===== src/rtl/pwm_slice.sv =====
// rtl/pwm_slice.sv - PWM slice with sawtooth/triangle counter and two compare channels
// Shadowed TOP/compare/polarity take effect only at period boundaries while enabled.
module pwm_slice #(
  parameter int CNT_W = 16
) (
  input  logic             clk,
  input  logic             reset,
  input  logic             pulse_en,
  input  logic             en,
  input  logic             phase_correct,
  input  logic [CNT_W-1:0] TOP,
  input  logic [CNT_W-1:0] CC_A,
  input  logic [CNT_W-1:0] CC_B,
  input  logic             invert_a,
  input  logic             invert_b,
  output logic [CNT_W-1:0] ctr,
  output logic             pwm_a,
  output logic             pwm_b,
  output logic             wrap
);

  typedef enum logic {UP = 1'b0, DOWN = 1'b1} dir_t;

  dir_t             dir, dir_nxt;
  logic [CNT_W-1:0] ctr_nxt;
  logic [CNT_W-1:0] top_q, cca_q, ccb_q;
  logic             inva_q, invb_q;
  logic             tick, wrap_evt;

  assign tick = en & pulse_en;

  always_comb begin
    ctr_nxt  = ctr;
    dir_nxt  = dir;
    wrap_evt = 1'b0;
    if (tick) begin
      if (!phase_correct) begin
        dir_nxt = UP;
        if (ctr >= top_q) begin
          ctr_nxt  = '0;
          wrap_evt = 1'b1;
        end else begin
          ctr_nxt = ctr + 1'b1;
        end
      end else if (top_q == '0 && ctr == '0) begin
        // Degenerate triangle: parked at zero, every tick closes a period.
        dir_nxt  = UP;
        ctr_nxt  = '0;
        wrap_evt = 1'b1;
      end else if (dir == UP) begin
        if (ctr >= top_q) begin
          dir_nxt = DOWN;
          ctr_nxt = (top_q == '0) ? '0 : top_q - 1'b1;
        end else begin
          ctr_nxt = ctr + 1'b1;
        end
      end else begin
        if (ctr == '0) begin
          dir_nxt  = UP;
          ctr_nxt  = CNT_W'(1);
          wrap_evt = 1'b1;
        end else begin
          ctr_nxt = ctr - 1'b1;
        end
      end
    end
  end

  always_ff @(posedge clk) begin
    if (reset) begin
      ctr    <= '0;
      dir    <= UP;
      wrap   <= 1'b0;
      top_q  <= '0;
      cca_q  <= '0;
      ccb_q  <= '0;
      inva_q <= 1'b0;
      invb_q <= 1'b0;
    end else begin
      ctr  <= ctr_nxt;
      dir  <= dir_nxt;
      wrap <= wrap_evt;
      // Disabled slices track inputs continuously; enabled ones only at wrap.
      if (!en || wrap_evt) begin
        top_q  <= TOP;
        cca_q  <= CC_A;
        ccb_q  <= CC_B;
        inva_q <= invert_a;
        invb_q <= invert_b;
      end
    end
  end

  assign pwm_a = (ctr < cca_q) ^ inva_q;
  assign pwm_b = (ctr < ccb_q) ^ invb_q;

endmodule

===== config.mk =====
export PLATFORM = ihp-sg13g2
export DESIGN_NAME = pwm_slice
export DESIGN_NICKNAME = d
export VERILOG_FILES = /design/src/rtl/pwm_slice.sv
export SDC_FILE = /design/constraint.sdc
export NUM_CORES = 1
export LEC_CHECK = 0
export BUFFER_PORTS_ARGS = -buffer_cell sg13g2_buf_4
export CAP_MARGIN = 40
export CORE_ASPECT_RATIO = 0.7
export CORE_MARGIN = 24
export CORE_UTILIZATION = 46
export CTS_CLUSTER_DIAMETER = 30
export CTS_CLUSTER_SIZE = 6
export DETAILED_ROUTE_END_ITERATION = 12
export GPL_TIMING_DRIVEN = 0
export HOLD_SLACK_MARGIN = 0.03
export MAX_ROUTING_LAYER = Metal4
export PLACE_DENSITY_LB_ADDON = 0.08
export SLEW_MARGIN = 20
export SYNTH_ARGS = -nofsm -noshare
export SYNTH_HDL_FRONTEND = slang
export SYNTH_SLANG_ARGS = --single-unit

===== constraint.sdc =====
create_clock -name clk -period 4.7 [get_ports clk]
set_input_delay 0.94 -clock clk [delete_from_list [all_inputs] [get_ports clk]]
set_output_delay 0.94 -clock clk [all_outputs]
set_load 0.01 [all_outputs]

==> results_dict.tcl, run 1 <==
set metrics [dict create \
    synth_xor_xnor_area_share_pct 2.85 \
    syn_area_um2 9170 \
    cts_tree "done" \
    min_path_cells 3 \
    max_freq_mhz 339 \
    drive_above_1_share_pct 13.3 \
    setup_tns_ns 0 \
    well_tap_count 0 \
    initial_core_util_pct 48.0 \
    pin_count 74 \
    firstDrtPassIters 5 \
    slew_headroom_pct 79.4 \
    ys_types 33 \
    fin_crit_sh_pct 62.8 \
    hp-class "reg2reg" \
    grt_first_pass_wirelength_um 36700 \
    synth_seq_cells 68 \
    ctsRootBufferMaster "buf_8" \
    wl_metal4_um 1300 \
    fin_hold_ws_ns 0.378 \
    switching_share_pct 22.6 \
    die_area_um2 36000 \
    avgSynthCellArea_um2 14.6 \
    grt_antenna_before_repair 0 \
    p_leak_nw 539 \
    cellInternalPower_mw 1.54 \
    clockPowerShare_pct 37.3 \
    yosys_warnings 1 \
    die-width_um 217 \
    setup_ws_ns 1.75 \
    hold_path.startpoint "ccb_q[8]" \
    post-route-drc-count 0 \
    grt.total_usage_pct 12.3 \
    seq_area_frac_synth_pct 36.3 \
    cp_max_fo 8 \
    coreArea_um2 19100 \
    path_clk_slew_ns 0.03 \
    dp_cells 803 \
    finalPower_mw 1.99 \
    fill_cells 1019 \
    r2r-start "ctr[14]" \
    drv_fanout 1 \
    drt_iter0_drc 464 \
    max_stage_delay_ns 0.27 \
    reg2reg_slack_ns 1.82 \
    pwr-share-comb_pct 19.9 \
    syn_inst 629 \
    path_delay_family "buffers and inverters" \
    clk_latency_ns 0.30 \
    ant_nets 0 \
    p_switching_uw 450 \
    cts_hold_buf 0 \
    fin_worst_skew_ns 0.00768 \
    r2r-end "top_q[2]" \
    cp_cell_sequence "buf_4, buf_1, inv_1, a221oi_1, a221oi_1, nor3_1, nor4_1, o21ai_1, a22oi_1, xor2_1, buf_4" \
    pre_cts_ws_ns 1.85 \
    area_growth_pct 28.3 \
    placed_area_um2 10900 \
    startpoint_type "flip-flop" \
    cts_sinks 68 \
    path_buf_inv 4 \
    yosys.area.top_type_share_pct 36.3 \
    rr_worst_depth 17 \
    worstPathRequired_ns 3.76 \
    antenna_cells 0 \
    die_h_um 166 \
    yosys-top-cells-area "dfrbpq_1 (36%), mux2_1 (8.7%), nor2b_1 (6.5%), o21ai_1 (4.8%), a221oi_1 (4.1%)" \
    status "finished with violations" \
    place.gp.congestion 0.606 \
    io_buffers 71 \
    crit_path_top_delay_cell "nor4_1" \
    wl_metal2_um 11300 \
    hold_violations 0 \
    seqPwrFrac_pct 42.8 \
    cp.arrival_ns 2.01 \
    cts_max_level 4 \
    path_class "reg2out" \
    synth_comb_area_leader "simple AND/OR/NAND/NOR gates" \
    tightest_slew_ns 0.516 \
    synth-compound-area-share_pct 15.2 \
    drv_slew 0 \
    routedWlPerCell_um 28.9 \
    metal3WireLength_um 11400 \
    cp-end-kind "primary output" \
    final_util_pct 61.5 \
    clockBufferDepth 2 \
    via_count 5139 \
    grt_pass1_vias 5175 \
    cts-buffers-inserted 17 \
    overflow 0 \
    violations "fanout limit" \
    powerDensity_nw_per_um2 169 \
    finalSetupViolations 0 \
    vias_per_cell 6.18 \
    min_to "ccb_q[8]" \
    min_period_ns 2.95 \
    cts_setup_buffers 0 \
    synth_largest_area_cell "dfrbpq_1" \
    finalInstanceArea_um2 11800 \
    peakVddDrop_mv 2.80 \
    synth-simple-area-share_pct 28.6 \
    synth_ff_type "dfrbpq_1" \
    nNetsFinal 877 \
    cts_resized 0 \
    dpl.hpwl_um 19200 \
    rsz0062_at_grt "no" \
    wl_um 24000 \
    drv_cap 0 \
    std_cell_rows 30 \
    instances_no_fill 832 \
    synthMuxAreaShare_pct 8.71 \
    grt_max_degree 17 \
]
[state kept, by name, indices dropped and copies added (netlist names)]
| register | count |
|---|---|
| top_q | 16 |
| invb_q | 1 |
| dir | 1 |
| inva_q | 1 |
| wrap | 1 |
| cca_q | 16 |
| ccb_q | 16 |
| ctr | 16 |
[power by group through the flow]
stage | combinational (mW) | sequential (mW) | clock, mW
after detailed placement | 0.385 | 0.859 | 0
after CTS | 0.389 | 0.853 | 0.754
after global placement | 0.365 | 0.858 | 0
after floorplan | 0.264 | 0.853 | 0
after global routing | 0.430 | 0.856 | 0.783
final | 0.396 | 0.852 | 0.743
[tightest hold or removal path, delay by kind of cell, from the launching register on]
kind | cells | cell delay [ns]
DFF | 1 | 0.17
AOI/OAI and AO/OA | 1 | 0.05
and+or+nand+nor | 1 | 0.08
buffers and inverters | 1 | 0.04
[layout by cell type (no fill, tap or decap), types with 10 or more instances in the layout]
cell | Yosys | routed
o21ai_1 | 49 | 49
tiehi | 1 | 68
buf_4 | 2 | 73
nand3_1 | 13 | 13
nor2_1 | 30 | 30
and2_1 | 12 | 12
a221oi_1 | 26 | 26
buf_1 | 37 | 73
dfrbpq_1 | 68 | 68
a21oi_1 | 40 | 40
nor4_1 | 12 | 12
buf_16 | 2 | 18
nand2b_1 | 38 | 38
inv_1 | 25 | 37
or2_1 | 13 | 13
a22oi_1 | 10 | 10
nand2_1 | 45 | 45
mux2_1 | 44 | 44
nor3_1 | 19 | 19
nor2b_1 | 66 | 66
[synthesized netlist by cell type (9+ instances only)]
cell type,count
nand4_1,9
mux2_1,44
or2_1,13
xnor2_1,9
nand2_1,45
a221oi_1,26
nor3_1,19
nand2b_1,38
nor2_1,30
buf_1,37
a21oi_1,40
and2_1,12
dfrbpq_1,68
a22oi_1,10
nor4_1,12
nand3_1,13
o21ai_1,49
inv_1,25
nor2b_1,66
xor2_1,9
[per-layer routing]
layer	track usage, %	part of all wire [%]	vias to the layer above
Metal1	-	-	2583
Metal2	20.5	47	2306
Metal3	15.3	47	250
Metal4	0.326	5.4	0
Metal5	-	0	-
[layout make-up]
class	count	area (um2)	area share (%)
multi-input combinational	480	5070	43.2
sequential	68	3330	28.3
timing repair buffer	107	1290	11.0
clock buffer	17	749	6.37
buffer	55	617	5.25
tie	68	494	4.20
inverter	25	136	1.16
clock inverter	12	65.3	0.555
[worst max path at each step]
| stage | start | end | slack (ns) | cells past startpoint |
|---|---|---|---|---|
| 2_1_floorplan | ctr[7] | pwm_b | 2.59 | 9 |
| 3_3_place_gp | ctr[0] | pwm_b | 2.21 | 10 |
| 3_5_place_dp | ctr[14] | top_q[3] | 1.85 | 17 |
| 4_1_cts | ctr[2] | pwm_b | 1.77 | 11 |
| 5_1_grt | ctr[2] | pwm_b | 1.57 | 11 |
| 6_report | ctr[2] | pwm_b | 1.75 | 11 |
[kinds of logic after synthesis]
family | count (synthesis)
and+or+nand+nor | 285
AOI/OAI and AO/OA | 133
buffers and inverters | 80
DFF | 68
muxes | 44
xor gates and xnor gates | 18
other | 1
Power figures use the tool's default switching activity.
==> inputs of run 2 (changes only) <==
Clock period 4.7 ns to 3 ns, I/O delays scaled along.
==> run 2 against run 1 <==
Effect of this change:
- the run still ends with fanout limit unresolved
- flip-flop and latch count unchanged
- combinational power up 56%
- worst setup slack worse by 1.5 ns
- critical path type is now reg2reg
- largest power group unchanged
==> results_dict.tcl, run 2 (same netlist as run 1, synthesis figures left out) <==
set metrics [dict create \
    drv_fanout 1 \
    grt.total_usage_pct 12.3 \
    grt_max_degree 17 \
    grt_first_pass_wirelength_um 36700 \
    max_stage_delay_ns 0.27 \
    area_growth_pct 28.3 \
    finalSetupViolations 0 \
    firstDrtPassIters 5 \
    via_count 5149 \
    cts_resized 0 \
    cp.arrival_ns 2.93 \
    drv_cap 0 \
    fin_worst_skew_ns 0.00990 \
    worstPathRequired_ns 3.18 \
    cp_cell_sequence "buf_2, buf_1, inv_1, nor3_1, nor4_1, a22oi_1, o21ai_1, buf_2, buf_1, o21ai_1, buf_8, buf_16, buf_2, buf_16, buf_1, mux2_1, nor2b_2" \
    fin_crit_sh_pct 91.6 \
    ant_nets 0 \
    clockBufferDepth 2 \
    cts-buffers-inserted 17 \
    cts_max_level 4 \
    cp-end-kind "flip-flop" \
    initial_core_util_pct 48.0 \
    cts_tree "done" \
    hold_violations 0 \
    die_area_um2 36000 \
    routedWlPerCell_um 28.9 \
    final_cell_mix "buf_4 (73), buf_1 (72), dfrbpq_1 (68), tiehi (68), nor2b_1 (66)" \
    place.gp.congestion 0.606 \
    cellInternalPower_mw 2.41 \
    fin_hold_ws_ns 0.378 \
    min_period_ns 2.75 \
    clk_latency_ns 0.30 \
    fill_cells 1018 \
    regArea_um2 3330 \
    path_class "reg2reg" \
    reg2reg_slack_ns 0.25 \
    ctsRootBufferMaster "buf_8" \
    path_clk_slew_ns 0.03 \
    rsz0062_at_grt "no" \
    cts_setup_buffers 0 \
    pwr-share-comb_pct 19.8 \
    final_util_pct 61.6 \
    peakVddDrop_mv 4.38 \
    vias_per_cell 6.19 \
    path_buf_inv 10 \
    mostFrequentLayoutCell "buf_4" \
    tightest_slew_ns 0.501 \
    seqPwrFrac_pct 42.8 \
    p_leak_nw 539 \
    antenna_cells 0 \
    worst-path-stages 17 \
    crit_path_top_delay_cell "o21ai_1" \
    switching_share_pct 22.6 \
    powerDensity_nw_per_um2 265 \
    well_tap_count 0 \
    drv_slew 0 \
    die_h_um 166 \
    io_buffers 71 \
    startpoint_type "flip-flop" \
    cp_max_fo 8 \
    overflow 0 \
    wl_um 24100 \
    nNetsFinal 877 \
    die-width_um 217 \
    status "finished with violations" \
    r2r-start "ctr[12]" \
    path_delay_family "buffers and inverters" \
    crit_path_end "top_q[2]" \
    r2r-end "top_q[2]" \
    pin_count 74 \
    slew_headroom_pct 80.0 \
    cts_sinks 68 \
    p_switching_uw 705 \
    grt_pass1_vias 5175 \
    dpl.hpwl_um 19200 \
    clockPowerShare_pct 37.3 \
    hp-class "reg2reg" \
    setup_tns_ns 0 \
    violations "fanout limit" \
    cts_hold_buf 0 \
    post-route-drc-count 0 \
    std_cell_rows 30 \
    drive_above_1_share_pct 13.5 \
    multi_input_area_um2 5070 \
    coreArea_um2 19100 \
    rr_worst_depth 17 \
    grt_antenna_before_repair 0 \
    drt_iter0_drc 501 \
    critPathLaunch "ctr[12]" \
    max_freq_mhz 364 \
]
-- run 2: changes by cell type in the layout (fill, tap and decap cells not counted) --
cell	previous run	this run
buf_1	73	72
buf_2	7	8
-- run 2: how the worst min path moves through the flow --
stage,startpoint,end,cells after the start
finish,ccb_q[8],ccb_q[8],3
global route,cca_q[3],cca_q[3],3
CTS,ccb_q[4],ccb_q[4],3
detailed placement,cca_q[15],cca_q[15],3
global placement,ccb_q[4],ccb_q[4],3
floorplan,ccb_q[8],ccb_q[8],3
-- run 2: final cells by class --
type	instances	area share (%)
buffer	55	5.25
inverter	25	1.16
tie	68	4.20
sequential	68	28.3
clock buffer	17	6.37
multi-input combinational	480	43.2
timing repair buffer	107	11.0
clock inverter	12	0.555
-- run 2: worst reg2reg max path, delay by kind of cell, from the launching register on --
kind | cells | stage delay [ns]
mux | 1 | 0.21
buf+inv | 10 | 1.46
simple gates | 3 | 0.31
flops | 1 | 0.18
compound gates | 3 | 0.48
-- run 2: per-stage QoR --
| stage | cells | instance area, um2 | total power, mW | setup WS [ns] |
|---|---|---|---|---|
| finish | 832 | 11800 | 3.12 | 0.253 |
| global route | 832 | 11800 | 3.24 | 0.0374 |
| CTS | 832 | 11800 | 3.13 | 0.108 |
| detailed placement | 803 | 10900 | 1.95 | 0.155 |
| global placement | 767 | 10700 | 1.92 | 0.848 |
| floorplan | 696 | 9650 | 1.75 | 1.23 |
-- run 2: power by group through the flow --
stage	Clock, mW	Sequential (mW)	Combinational [mW]
detailed placement	0	1.35	0.604
floorplan	0	1.34	0.414
global placement	0	1.34	0.572
finish	1.17	1.34	0.619
global route	1.23	1.34	0.673
CTS	1.18	1.34	0.609
-- run 2: routing by layer --
metal	GRT usage [%]	wire length, um
Metal2	20.5	11300
Metal3	15.3	11400
Metal4	0.326	1320
Metal5	-	0
==> inputs of run 3 (changes only) <==
Settings changed: CTS_CLUSTER_SIZE 6 to 4, MAX_ROUTING_LAYER Metal4 to not set.
==> run 3 against run 2 <==
Effect of this change:
- the run still ends with fanout limit unresolved
- sequential power hardly changed
- clock power about the same
- combinational power barely moved
- non-clock buffer count stayed put
- hold slack improved by 0.0040 ns
- maximum frequency is 1.1% higher
- clock skew about the same
- routed wire length is 0.28% lower
- sequential share of layout area stayed put
- flip-flop and latch count did not move
- largest cell class unchanged
- highest routed layer is now Metal5
==> results_dict.tcl, run 3 (same netlist as run 1, synthesis figures left out) <==
set metrics [dict create \
    dp_cells 803 \
    ctsRootBufferMaster "buf_8" \
    grt_max_degree 17 \
    max_freq_mhz 368 \
    area_growth_pct 28.3 \
    instances_no_fill 832 \
    path_clk_slew_ns 0.03 \
    grt_first_pass_wirelength_um 36600 \
    grt.total_usage_pct 8.91 \
    cts_setup_buffers 0 \
    io_buffers 71 \
    cts_sinks 68 \
    hold_violations 0 \
    firstDrtPassIters 4 \
    well_tap_count 0 \
    status "finished with violations" \
    die_area_um2 36000 \
    via_count 5147 \
    post-route-drc-count 0 \
    ant_nets 0 \
    die-width_um 217 \
    cp-end-kind "flip-flop" \
    cp_cell_sequence "buf_2, buf_1, inv_1, nor3_1, nor4_1, a22oi_1, o21ai_1, buf_2, buf_1, o21ai_1, buf_8, buf_16, buf_2, buf_16, buf_1, mux2_1, nor2b_2" \
    cp.arrival_ns 2.89 \
    slew_headroom_pct 80.0 \
    min_period_ns 2.72 \
    startpoint_type "flip-flop" \
    setup_tns_ns 0 \
    overflow 0 \
    crit_path_top_delay_cell "o21ai_1" \
    clockBufferDepth 2 \
    drive_above_1_share_pct 13.5 \
    wl_um 24000 \
    cts-buffers-inserted 17 \
    cts_resized 0 \
    coreArea_um2 19100 \
    nNetsFinal 877 \
    final_cell_mix "buf_4 (73), buf_1 (72), dfrbpq_1 (68), tiehi (68), nor2b_1 (66)" \
    cts_tree "done" \
    rsz0062_at_grt "no" \
    routedWlPerCell_um 28.9 \
    std_cell_rows 30 \
    cp_max_fo 8 \
    grt_antenna_before_repair 0 \
    fin_crit_sh_pct 90.6 \
    path_class "reg2reg" \
    final_util_pct 61.6 \
    max_stage_delay_ns 0.26 \
    drv_fanout 1 \
    mostFrequentLayoutCell "buf_4" \
    grt_pass1_vias 5174 \
    fin_hold_ws_ns 0.382 \
    drv_slew 0 \
    pin_count 74 \
    placed_area_um2 10900 \
    drt_iter0_drc 426 \
    peakVddDrop_mv 4.39 \
    vias_per_cell 6.19 \
    dpl.hpwl_um 19200 \
    worstPathRequired_ns 3.18 \
    p_leak_nw 539 \
    finalInstanceArea_um2 11800 \
    finalSetupViolations 0 \
    antenna_cells 0 \
    violations "fanout limit" \
    die_h_um 166 \
    hp-class "reg2reg" \
    cts_hold_buf 0 \
    initial_core_util_pct 48.0 \
    fin_worst_skew_ns 0.00962 \
    tightest_slew_ns 0.502 \
    powerDensity_nw_per_um2 265 \
    cts_max_level 4 \
    drv_cap 0 \
    clk_latency_ns 0.30 \
    place.gp.congestion 0.492 \
]
run 3: cell counts in the layout (fill, tap and decap cells not counted):
Identical to the previous run, type by type.
run 3: layout make-up:
type	instances	area, um2
buffer	55	617
clock buffer	17	749
timing repair buffer	107	1290
fill	1018	7340
sequential	68	3330
inverter	25	136
clock inverter	12	65.3
multi-input combinational	480	5070
tie	68	494
run 3: per-stage QoR:
stage | total power, mW | setup WS [ns]
floorplan | 1.75 | 1.23
global placement | 1.92 | 0.848
detailed placement | 1.95 | 0.155
CTS | 3.13 | 0.108
global route | 3.24 | 0.0514
finish | 3.12 | 0.282
run 3: critical path, delay by kind of cell, from the launching register on:
kind | cells | cell delay (ns)
AO/OA/AOI/OAI | 3 | 0.47
buffers and inverters | 10 | 1.43
flip-flops | 1 | 0.18
multiplexers | 1 | 0.21
AND/OR/NAND/NOR | 3 | 0.31
run 3: path summary, 6_finish.rpt:
path | depth (start not counted) | start | slack (ns) | endpoint
worst max-delay path | 17 | ctr[12] | 0.28 | top_q[2]
worst min-delay path | 3 | ccb_q[8] | 0.38 | ccb_q[8]
worst max register to register | 17 | ctr[12] | 0.28 | top_q[2]
worst min register to register | 3 | ccb_q[8] | 0.38 | ccb_q[8]
run 3: routing by layer:
layer / vias to the layer above / track usage [%] / wire, um
Metal2: 2285 / 20.4 / 11100
Metal3: 262 / 15.2 / 11100
Metal1: 2577 / - / -
Metal4: 23 / 0.519 / 1500
Metal5: - / 0.152 / 289
run 3: power by group:
part	switching [mW]	internal, mW
Combinational	0.316	0.302
Clock	0.354	0.809
Sequential	0.0330	1.30
